**config.mk**
```make
export PLATFORM = asap7
export DESIGN_NAME = cve2_obi_arbiter
export DESIGN_NICKNAME = d
export VERILOG_FILES = /design/src/rtl/cve2_obi_arbiter.sv
export SDC_FILE = /design/constraint.sdc
export NUM_CORES = 1
export LEC_CHECK = 0
export ABC_CLOCK_PERIOD_IN_PS = 390
export CORE_AREA = 1 1 8.8 9
export CORNER = WC
export DETAILED_ROUTE_END_ITERATION = 10
export DIE_AREA = 0 0 9.8 10
export DONT_BUFFER_PORTS = 1
export SLEW_MARGIN = 20
export SYNTH_ARGS = -nofsm -noshare
export SYNTH_HDL_FRONTEND = slang
export SYNTH_SLANG_ARGS = --single-unit
```
**constraint.sdc**
```tcl
# times in ps, capacitances in fF
create_clock -name clk_i -period 390 [get_ports clk_i]
set_clock_uncertainty 10 [all_clocks]
set_input_delay 39 -clock clk_i [delete_from_list [all_inputs] [get_ports clk_i]]
set_output_delay 39 -clock clk_i [all_outputs]
set_load 5 [all_outputs]
```
**src/rtl/cve2_obi_arbiter.sv**
```systemverilog
// Merges the instruction-fetch and data OBI masters onto one OBI master port, routing responses via an ID FIFO.
// Optional macro CVE2_OBI_ARB_ROUND_ROBIN_EN selects round-robin arbitration instead of data-over-instr priority.
module cve2_obi_arbiter #(
  parameter int unsigned MaxOutstanding = 2
) (
  input  logic        clk_i,
  input  logic        rst_ni,
  input  logic        instr_req_i,
  output logic        instr_gnt_o,
  output logic        instr_rvalid_o,
  input  logic [31:0] instr_addr_i,
  output logic [31:0] instr_rdata_o,
  output logic        instr_err_o,
  input  logic        data_req_i,
  output logic        data_gnt_o,
  output logic        data_rvalid_o,
  input  logic        data_we_i,
  input  logic [3:0]  data_be_i,
  input  logic [31:0] data_addr_i,
  input  logic [31:0] data_wdata_i,
  output logic [31:0] data_rdata_o,
  output logic        data_err_o,
  output logic        mem_req_o,
  input  logic        mem_gnt_i,
  input  logic        mem_rvalid_i,
  output logic        mem_we_o,
  output logic [3:0]  mem_be_o,
  output logic [31:0] mem_addr_o,
  output logic [31:0] mem_wdata_o,
  input  logic [31:0] mem_rdata_i,
  input  logic        mem_err_i,
  output logic        busy_o,
  output logic        spurious_rvalid_o
);
  localparam int unsigned PtrW = (MaxOutstanding > 1) ? $clog2(MaxOutstanding) : 1;
  localparam int unsigned CntW = $clog2(MaxOutstanding + 1);
  localparam logic [PtrW-1:0] PtrLast = PtrW'(MaxOutstanding - 1);
  localparam logic [CntW-1:0] CntFull = CntW'(MaxOutstanding);

  // ID encoding: 0 = instr, 1 = data.
  logic [MaxOutstanding-1:0] r_fifo;
  logic [PtrW-1:0]           r_wptr;
  logic [PtrW-1:0]           r_rptr;
  logic [CntW-1:0]           r_count;
  logic                      r_lock_valid;
  logic                      r_lock_id;
  logic                      r_spurious;

  logic w_full;
  logic w_req;
  logic w_winner;
  logic w_push;
  logic w_pop;
  logic w_head;

  assign w_full = (r_count == CntFull);
  assign w_req  = (instr_req_i | data_req_i) & ~w_full;

`ifdef CVE2_OBI_ARB_ROUND_ROBIN_EN
  logic r_last_id;

  always_comb begin
    w_winner = data_req_i;
    if (r_lock_valid) begin
      w_winner = r_lock_id;
    end else if (instr_req_i && data_req_i) begin
      w_winner = ~r_last_id;
    end
  end

  always_ff @(posedge clk_i or negedge rst_ni) begin
    if (!rst_ni) begin
      r_last_id <= 1'b0;
    end else if (w_push) begin
      r_last_id <= w_winner;
    end
  end
`else
  always_comb begin
    w_winner = data_req_i;
    if (r_lock_valid) begin
      w_winner = r_lock_id;
    end
  end
`endif

  // OBI handshake: an address phase transfers when mem_req_o & mem_gnt_i; once offered it is held
  // (same winner, same fields) until granted; each transfer gets exactly one rvalid, in order.
  assign w_push = w_req & mem_gnt_i;
  assign w_pop  = mem_rvalid_i & (r_count != '0);
  assign w_head = r_fifo[r_rptr];

  always_ff @(posedge clk_i or negedge rst_ni) begin
    if (!rst_ni) begin
      r_fifo       <= '0;
      r_wptr       <= '0;
      r_rptr       <= '0;
      r_count      <= '0;
      r_lock_valid <= 1'b0;
      r_lock_id    <= 1'b0;
      r_spurious   <= 1'b0;
    end else begin
      if (w_push) begin
        r_fifo[r_wptr] <= w_winner;
        r_wptr         <= (r_wptr == PtrLast) ? '0 : r_wptr + PtrW'(1);
      end
      if (w_pop) begin
        r_rptr <= (r_rptr == PtrLast) ? '0 : r_rptr + PtrW'(1);
      end
      if (w_push && !w_pop) begin
        r_count <= r_count + CntW'(1);
      end else if (!w_push && w_pop) begin
        r_count <= r_count - CntW'(1);
      end
      if (w_push) begin
        r_lock_valid <= 1'b0;
      end else if (w_req) begin
        r_lock_valid <= 1'b1;
        r_lock_id    <= w_winner;
      end
      // A response with nothing outstanding (including stale ones after reset) is recorded, not routed.
      if (mem_rvalid_i && (r_count == '0)) begin
        r_spurious <= 1'b1;
      end
    end
  end

  assign mem_req_o   = w_req;
  assign mem_addr_o  = w_winner ? data_addr_i : instr_addr_i;
  assign mem_we_o    = w_winner & data_we_i;
  assign mem_be_o    = w_winner ? data_be_i : 4'hF;
  assign mem_wdata_o = w_winner ? data_wdata_i : '0;

  assign instr_gnt_o = w_push & ~w_winner;
  assign data_gnt_o  = w_push & w_winner;

  assign instr_rvalid_o = w_pop & ~w_head;
  assign data_rvalid_o  = w_pop & w_head;
  assign instr_rdata_o  = mem_rdata_i;
  assign data_rdata_o   = mem_rdata_i;
  assign instr_err_o    = mem_err_i & instr_rvalid_o;
  assign data_err_o     = mem_err_i & data_rvalid_o;

  assign busy_o            = (r_count != '0);
  assign spurious_rvalid_o = r_spurious;
endmodule

```
==> results.tsv, run 1 <==
metric	value	unit
CP Capture Type	output pin	
Hold Slack	10.2	ps
CTS Buf Count	3	
power per cell area	17200	mW/mm^2
setup repair after global routing missed its margin	yes	
Root Buffer Master	BUFx2	
Initial Utilization	36.5	%
post-synthesis register bit count	9	
Leakage	0.251	uW
Max Cap Violations	0	
f_max	2.40	GHz
M4 WL post-DR	103	um
number of global-route vias before repair	1701	
Worst Path Max Fanout	15	
Die Height	10	um
power share of the clock group	4.2	%
drt wl/cell	2.70	um
post-synth cell types	19	
combinational share of power	83.8	%
core area	60.5	um^2
fin crit period	416	ps
Layout area overhead	-3.17	%
CP peak stage delay	113	ps
routed wl M3	222	um
CTS tree	built	
CP Data Required Time	341	ps
DP Worst Slack	14.4	ps
crit path buf inv count	1	
GP Congestion	0.573	
Setup WS post-layout	-25.8	ps
Fillers	314	
violated checks	setup timing	
Remaining DRCs	0	
vias	1702	
worst-skew pair later-pin latency	57	ps
fraction of power consumed by sequential logic	12.0	%
# diodes	0	
proportion of layout cells with a drive suffix above 1	76.5	%
initial DRC count	15	
area of the die	98.0	um^2
grt ovf	0	
cell family with most CP delay	flip-flops	
worst-margin pin slew	84.8	ps
switching power	209	uW
Synth Flop Type	DFFASRHQNx1	
status	complete, but fails checks	
reg-to-reg slack, setup	37	ps
wl on M2	197	um
cell area after synthesis	22.1	um^2
peak supply drop	0.00320	V
Setup crit start kind	register	
Fin. Hold Viols	0	
sum of negative setup slack	-1436	ps
synthesized area per cell	0.0964	um^2
Internal	159	uW
fraction of registers with async set or reset after synthesis	100	%
global-route wire length before repair	886	um
Slew Limit Headroom	73.5	%
Tcrit/Tclk final	107	%
Switching Share	56.7	%
Clock Sinks	9	
placed insts	225	
GRT Total Usage	7.30	%
Finished Layout Cells	241	
die width	9.80	um
WS Path Type	register to output pin	
H-tree depth	1	
sequential share of the synthesized area	15.5	%
Antenna Violating Nets Remaining	0	
Hold Crit Class	input port to register	
critical path arrival	367	ps
Cells after Synth	229	
io pins	282	
Yosys warnings	1	
DP Wirelength	554	um
final setup vio count	71	
CP cell instances	NAND2x2 -> OA21x2 -> BUFx6f -> AND2x2 -> AO21x2	
clock-pin slew on the worst setup and hold paths	28	ps
DR vias/cell	7.06	
area of the multi-input gates	13.6	um^2
Critical-path top delay cell	DFFASRHQNx1	
Bufs on Longest Clock Path	2	
final max-slew violation count	0	
I/O Buffers	0	
Storage cell area	3.41	um^2
largest net degree at the start of global routing	40	
drt first pass iters	4	
row cnt	29	
nets@finish	324	
final WL	650	um
synthesized netlist by cell type, types with 2 or more instances:
master,n,area [um^2]
AND2x2,72,6.30
AND3x1,4,0.350
AO21x1,34,2.97
AOI21x1,3,0.350
BUFx2,73,5.32
BUFx6f,3,0.437
DFFASRHQNx1,9,3.41
INVx1,7,0.306
NAND2x1,3,0.262
OA21x2,2,0.204
OAI21x1,4,0.467
OR2x2,5,0.437
OR3x1,2,0.175
XNOR2x2,3,0.481
per-stage QoR:
step | area [um^2] | utilization, % | total power [uW]
after CTS | 20.9 | 34.6 | 364
final | 21.4 | 35.4 | 368
after global placement | 19.0 | 31.5 | 325
after global routing | 21.4 | 35.4 | 381
after floorplan | 22.4 | - | 337
after detailed placement | 19.0 | 31.5 | 326
flip-flops by register name, summed over array words and instances, names as in the netlist:
signal	flops
spurious_rvalid_o	1
r_fifo	2
r_count	2
r_wptr	1
r_lock_id	1
r_lock_valid	1
r_rptr	1
worst paths after layout:
kind | startpoint | end | cells after the start
min | mem_gnt_i | r_lock_id | 3
min reg2reg | spurious_rvalid_o | spurious_rvalid_o | 1
max in group asynchronous | rst_ni | spurious_rvalid_o | 3
max reg2reg | r_count[0] | r_fifo[1] | 5
min in group asynchronous | rst_ni | r_fifo[1] | 3
max | r_lock_valid | mem_addr_o[30] | 5
tightest hold or removal path, delay by kind of cell:
kind            cells  cell delay, ps
compound gates      1              12
buf+inv             1              23
simple gates        1              27
area by class of cell:
class,instances,area share (%)
Inverter,7,1.43
Tie cell,9,1.84
Tap cell,58,7.91
Sequential cell,9,16.0
Clock buffer,4,1.36
Timing Repair Buffer,18,8.05
Multi-Input combinational cell,136,63.4
routing by layer:
metal,GRT usage (%),part of all wire [%]
M7,0,0
M6,1.72,2.0
M5,6.52,17
M4,5.22,16
M3,10.9,34
M2,13.2,30
cells in the final DEF (no fill, tap or decap), drive strengths merged:
master	instances
AND2	72
AND3	4
AND4	1
AO21	34
AOI21	3
AOI211	1
BUF	22
DFFASRHQN	9
INV	7
NAND2	4
OA21	2
OA211	1
OAI21	4
OR2	5
OR3	2
TIEHI	9
XNOR2	3
power by group through the flow:
stage | clock network, uW | registers (uW) | logic [uW]
after detailed placement | 0 | 46.1 | 280
after global placement | 0 | 45.9 | 279
after CTS | 15.8 | 44.3 | 304
after floorplan | 0 | 45.1 | 292
after global routing | 16.4 | 45.0 | 319
final | 15.5 | 44.2 | 309
cells by family after synthesis:
kind of cell           share of synthesized area, %
AND/OR/NAND/NOR                                35.3
buffers and inverters                          27.5
AO/OA/AOI/OAI                                  19.4
flip-flops                                     15.5
XOR/XNOR                                       2.18
other                                         0.198
repair_timing:
item	CTS	global route
setup buffers	4	2
pin swaps	2	15
hold buffers	5	0
endpoints found under the setup margin	73	72
gates cloned	1	0
endpoints found under the hold margin	12	0
resized for setup	42	5
Power figures use the tool's default switching activity.
==> run 2, diff against run 1 <==
- RECOVER_POWER: not set -> 50
- SETUP_SLACK_MARGIN: not set -> 30.0
==> results.tsv, run 2 (synthesis results as in run 1) <==
metric	value	unit	change
status	complete, but fails checks		
violated checks	setup timing		
number of global-route vias before repair	1650		-3.0%
Root Buffer Master	BUFx2		
worst-skew pair later-pin latency	56	ps	about the same
nets@finish	329		+1.5%
critical path arrival	367	ps	about the same
Hold Crit Class	input port to register		
core area	60.5	um^2	unchanged
global-route wire length before repair	880	um	-0.68%
Die Height	10	um	unchanged
H-tree depth	1		unchanged
GP Congestion	0.541		-5.6%
cell family with most CP delay	flip-flops		
design area	22.3	um^2	+4.2%
peak supply drop	0.00331	V	+3.4%
Layout area overhead	0.859	%	
DR vias/cell	7.00		-0.94%
Hold Slack	1.27	ps	-8.93 ps
Critical-path top delay cell	DFFASRHQNx1		
area of the multi-input gates	13.9	um^2	+2.8%
clock-pin slew on the worst setup and hold paths	27	ps	about the same
Fin. Hold Viols	0		unchanged
Storage cell area	3.41	um^2	unchanged
grt ovf	0		unchanged
area of the die	98.0	um^2	unchanged
crit path buf inv count	1		unchanged
CP cell instances	NAND2x2 -> OA21x2 -> BUFx6f -> AND2x2 -> AO21x2		
most frequent cells in the layout	AND2x2 (63), AO21x2 (33), BUFx2 (16)		
Slew Limit Headroom	73.6	%	+0.11 points
Largest regs	r_count: 2 flops, r_fifo: 2 flops		
Max Cap Violations	0		unchanged
Bufs on Longest Clock Path	2		unchanged
f_max	2.40	GHz	about the same
Remaining DRCs	0		unchanged
Finished Layout Cells	246		+2.1%
dpl cell area	19.4	um^2	+2.0%
vias	1721		+1.1%
Core Util, Final	36.8	%	+1.5 points
worst-margin pin slew	84.4	ps	-0.340 ps
I/O Buffers	0		unchanged
WS Path Type	register to output pin		
Leakage	0.269	uW	+7.2%
Setup WS post-layout	-25.8	ps	+0.0164 ps
commonest non-fill, non-tap cell in the layout	AND2x2		
largest net degree at the start of global routing	42		+5.0%
CTS tree	built		
row cnt	29		unchanged
final setup vio count	71		unchanged
final max-slew violation count	0		unchanged
fin crit period	416	ps	-0.0164 ps
proportion of layout cells with a drive suffix above 1	80.3	%	+3.8 points
DP Wirelength	547	um	-1.3%
Tcrit/Tclk final	107	%	about the same
io pins	282		unchanged
CTS Buf Count	3		unchanged
placed insts	226		+0.44%
Setup crit start kind	register		
final WL	627	um	-3.5%
power per cell area	17200	mW/mm^2	-0.36%
CP peak stage delay	117	ps	+4 ps
Clock Sinks	9		unchanged
Fillers	290		-7.6%
die width	9.80	um	unchanged
drt first pass iters	3		-1
Initial Utilization	36.5	%	unchanged
CP Data Required Time	341	ps	about the same
CP Capture Type	output pin		
setup repair after global routing missed its margin	yes		
# diodes	0		unchanged
Worst Path Max Fanout	12		-3
drt wl/cell	2.55	um	-5.5%
GRT Total Usage	7.14	%	-0.15 points
initial DRC count	22		+7
Antenna Violating Nets Remaining	0		unchanged
==> run 2: cell count changes in the layout (fill, tap and decap cells not counted), moves of 2 or more <==
cell	change
INVx1	-3
AND2x2	-3
INVx2	+3
AND3x4	+2
AND2x4	+3
BUFx3	+5
==> run 2: power breakdown <==
part | switching (uW) | internal, uW | leakage, uW
Clock | 7.14 | 8.06 | 0.00377
Combinational | 197 | 126 | 0.242
Sequential | 8.49 | 34.8 | 0.0232
==> run 2: layout make-up <==
cell class	count	share of cell area [%]
inverter	7	1.57
timing repair buffer	23	9.82
multi-input combinational	136	62.6
tie	9	1.77
sequential	9	15.3
clock buffer	4	1.31
tap	58	7.60
==> run 2: worst reg2reg max path, stage delays in order (launching register included) <==
cell,delay (ps)
DFFASRHQNx1,117
BUFx3,44
OAI21x1,27
BUFx10,57
OR3x1,34
AND2x2,28
==> run 2: worst paths after layout <==
path                                   start                end  slack, ps  cells after the start
max reg2reg                     r_lock_valid          r_lock_id         44                      5
max in group asynchronous             rst_ni       r_lock_valid        333                      3
min                                mem_gnt_i         r_count[1]          1                      2
min reg2reg                spurious_rvalid_o  spurious_rvalid_o         73                      1
min in group asynchronous             rst_ni             r_wptr         15                      3
max                             r_lock_valid     mem_addr_o[28]        -26                      5
==> run 2: what timing repair did <==
item | CTS | global route
pin swaps | 4 | 3
resized for setup | 27 | 12
endpoints found under the hold margin | 12 | 0
hold buffers | 5 | 0
setup endpoints to repair | 75 | 76
setup buffers | 9 | 2
gates cloned | 0 | 0
==> run 2: metal layers <==
metal  GRT usage, %  routed length [um]
M2             12.8                 187
M3             9.51                 194
M4             7.40                 137
M5             5.29                  90
M6             2.25                  17
M7                0                   0
==> run 2: per-stage QoR <==
step	setup WS, ps	power, uW	setup TNS, ps
global route	-39.5	395	-2315
floorplan	32.3	348	0
global placement	15.8	333	0
CTS	-26.3	375	-1365
finish	-25.8	382	-1376
detailed placement	11.0	334	0
==> run 3, diff against run 2 <==
- CELL_PAD_IN_SITES_DETAIL_PLACEMENT: not set -> 0
- CELL_PAD_IN_SITES_GLOBAL_PLACEMENT: not set -> 1
- CORE_AREA: 1 1 8.8 9 -> not set
- CORE_UTILIZATION: not set -> 37
- DIE_AREA: 0 0 9.8 10 -> not set
- PLACE_DENSITY_LB_ADDON: not set -> 0.1
==> results.tsv, run 3 (synthesis results as in run 1) <==
metric	value	unit	change
Crit path depth	4		-1
Clock Sinks	9		unchanged
grt ovf	0		unchanged
Tcrit/Tclk final	108	%	+1.0 points
worst-skew pair later-pin latency	57	ps	about the same
CP Data Required Time	341	ps	about the same
placed insts	224		-0.88%
WS Path Type	register to output pin		
Die Height	9.72	um	-2.8%
peak supply drop	0.00257	V	-22%
largest net degree at the start of global routing	36		-14%
status	complete, but fails checks		
M4 usage	5.44	%	-2.0 points
dpl cell area	19.4	um^2	-0.23%
CTS Buf Count	3		unchanged
number of global-route vias before repair	1713		+3.8%
area of the die	94.5	um^2	-3.5%
Setup crit start kind	register		
Layout area overhead	4.76	%	
GR Util M3	11.7	%	+2.2 points
clock-pin slew on the worst setup and hold paths	29	ps	+2 ps
fin crit period	420	ps	+3.91 ps
Bufs on Longest Clock Path	2		unchanged
global-route wire length before repair	880	um	unchanged
crit path buf inv count	2		+1
Setup WS post-layout	-29.7	ps	-3.91 ps
final setup vio count	70		-1.4%
final max-slew violation count	0		unchanged
Leakage	0.287	uW	+6.5%
CP peak stage delay	119	ps	+2 ps
nets@finish	334		+1.5%
drt first pass iters	2		-1
Fin. Hold Viols	0		unchanged
design area	23.1	um^2	+3.9%
# diodes	0		unchanged
io pins	282		unchanged
Root Buffer Master	BUFx2		
violated checks	setup timing		
Hold Crit Class	input port to register		
core area	58.0	um^2	-4.1%
critical path arrival	371	ps	+4 ps
M2 usage	12.1	%	-0.72 points
H-tree depth	1		unchanged
initial DRC count	39		+77%
row cnt	28		-3.4%
CP Capture Type	output pin		
GP Congestion	0.567		+4.8%
reg2reg path depth	6		+1
final WL	607	um	-3.2%
Largest regs	r_count: 2 flops, r_fifo: 2 flops		
DP Wirelength	519	um	-5.1%
f_max	2.38	GHz	-0.93%
drt wl/cell	2.44	um	-4.4%
GRT Total Usage	7.21	%	+0.069 points
Finished Layout Cells	249		+1.2%
cell family with most CP delay	flip-flops		
I/O Buffers	0		unchanged
power per cell area	17300	mW/mm^2	+0.64%
proportion of layout cells with a drive suffix above 1	80.3	%	about the same
Fillers	294		+1.4%
Hold Path Stages	3		+1
grt peak-use layer	M2		
Max Cap Violations	0		unchanged
Initial Utilization	38.1	%	+1.6 points
DR vias/cell	6.84		-2.2%
Worst Path Max Fanout	35		+23
commonest non-fill, non-tap cell in the layout	AND2x2		
worst-margin pin slew	85.0	ps	+0.586 ps
vias	1703		-1.0%
setup repair after global routing missed its margin	yes		
Antenna Violating Nets Remaining	0		unchanged
die width	9.72	um	-0.79%
CP cell instances	BUFx3 -> OAI21x1 -> BUFx10 -> AND2x2		
Critical-path top delay cell	DFFASRHQNx1		
Remaining DRCs	0		unchanged
most frequent cells in the layout	AND2x2 (62), AO21x2 (32), BUFx2 (20), AND2x4 (10)		
Slew Limit Headroom	73.4	%	-0.18 points
CTS tree	built		
-- run 3: cell count changes in the layout (fill, tap and decap cells not counted), sizes merged --
| cell | delta |
|---|---|
| BUF | +5 |
-- run 3: power by group --
group          switching (uW)  internal [uW]  leakage [uW]
registers                7.83           34.8        0.0232
logic                     202            139         0.260
clock network            7.52           8.06       0.00377
-- run 3: routing by layer --
metal / vias up / wire, um
M4: 152 / 95
M2: 723 / 177
M6: 2 / 10
M3: 217 / 227
M1: 576 / -
M7: - / 0
M5: 33 / 96
-- run 3: area by class of cell --
class                      instances  area, um^2  area share [%]
tie                                9       0.394            1.70
inverter                           7       0.350            1.51
timing repair buffer              28        2.80            12.1
multi-input combinational        136        14.2            61.6
tap                               56        1.63            7.06
sequential                         9        3.41            14.8
clock buffer                       4       0.292            1.26
-- run 3: repair_timing --
action / 4_1_cts / 5_1_grt
cloned: 0 / 0
setup buffers: 9 / 7
hold buffers: 5 / 0
setup endpoints to repair: 76 / 76
resized for setup: 30 / 14
pin swaps: 6 / 10
hold endpoints to repair: 12 / 0
-- run 3: final timing paths --
| path | from | endpoint | slack [ps] |
|---|---|---|---|
| worst max-delay path | r_lock_valid | mem_wdata_o[18] | -30 |
| worst min-delay path | mem_rvalid_i | spurious_rvalid_o | 11 |
| worst max register to register | r_lock_valid | r_fifo[0] | 49 |
| worst min register to register | r_fifo[1] | r_fifo[1] | 74 |
| max in group asynchronous | rst_ni | r_lock_id | 332 |
| min in group asynchronous | rst_ni | r_fifo[0] | 13 |
-- run 3: metrics by stage --
stage                     total power [uW]  setup TNS (ps)  worst slack, ps  utilization, %  hold WS, ps
final                                  400           -1744            -29.7            39.9         10.5
after global routing                   413           -2750            -45.8            39.9         8.76
after CTS                              384           -1800            -30.5            37.9         8.73
after detailed placement               335               0             14.2            33.4         1.13
after global placement                 333               0             19.2            33.4         1.09
after floorplan                        348               0             32.3               -        0.752
-- run 3: tightest hold or removal path: cells and delay by family --
kind	cells	cell delay (ps)
AOI/OAI and AO/OA	1	16
buffers and inverters	2	46
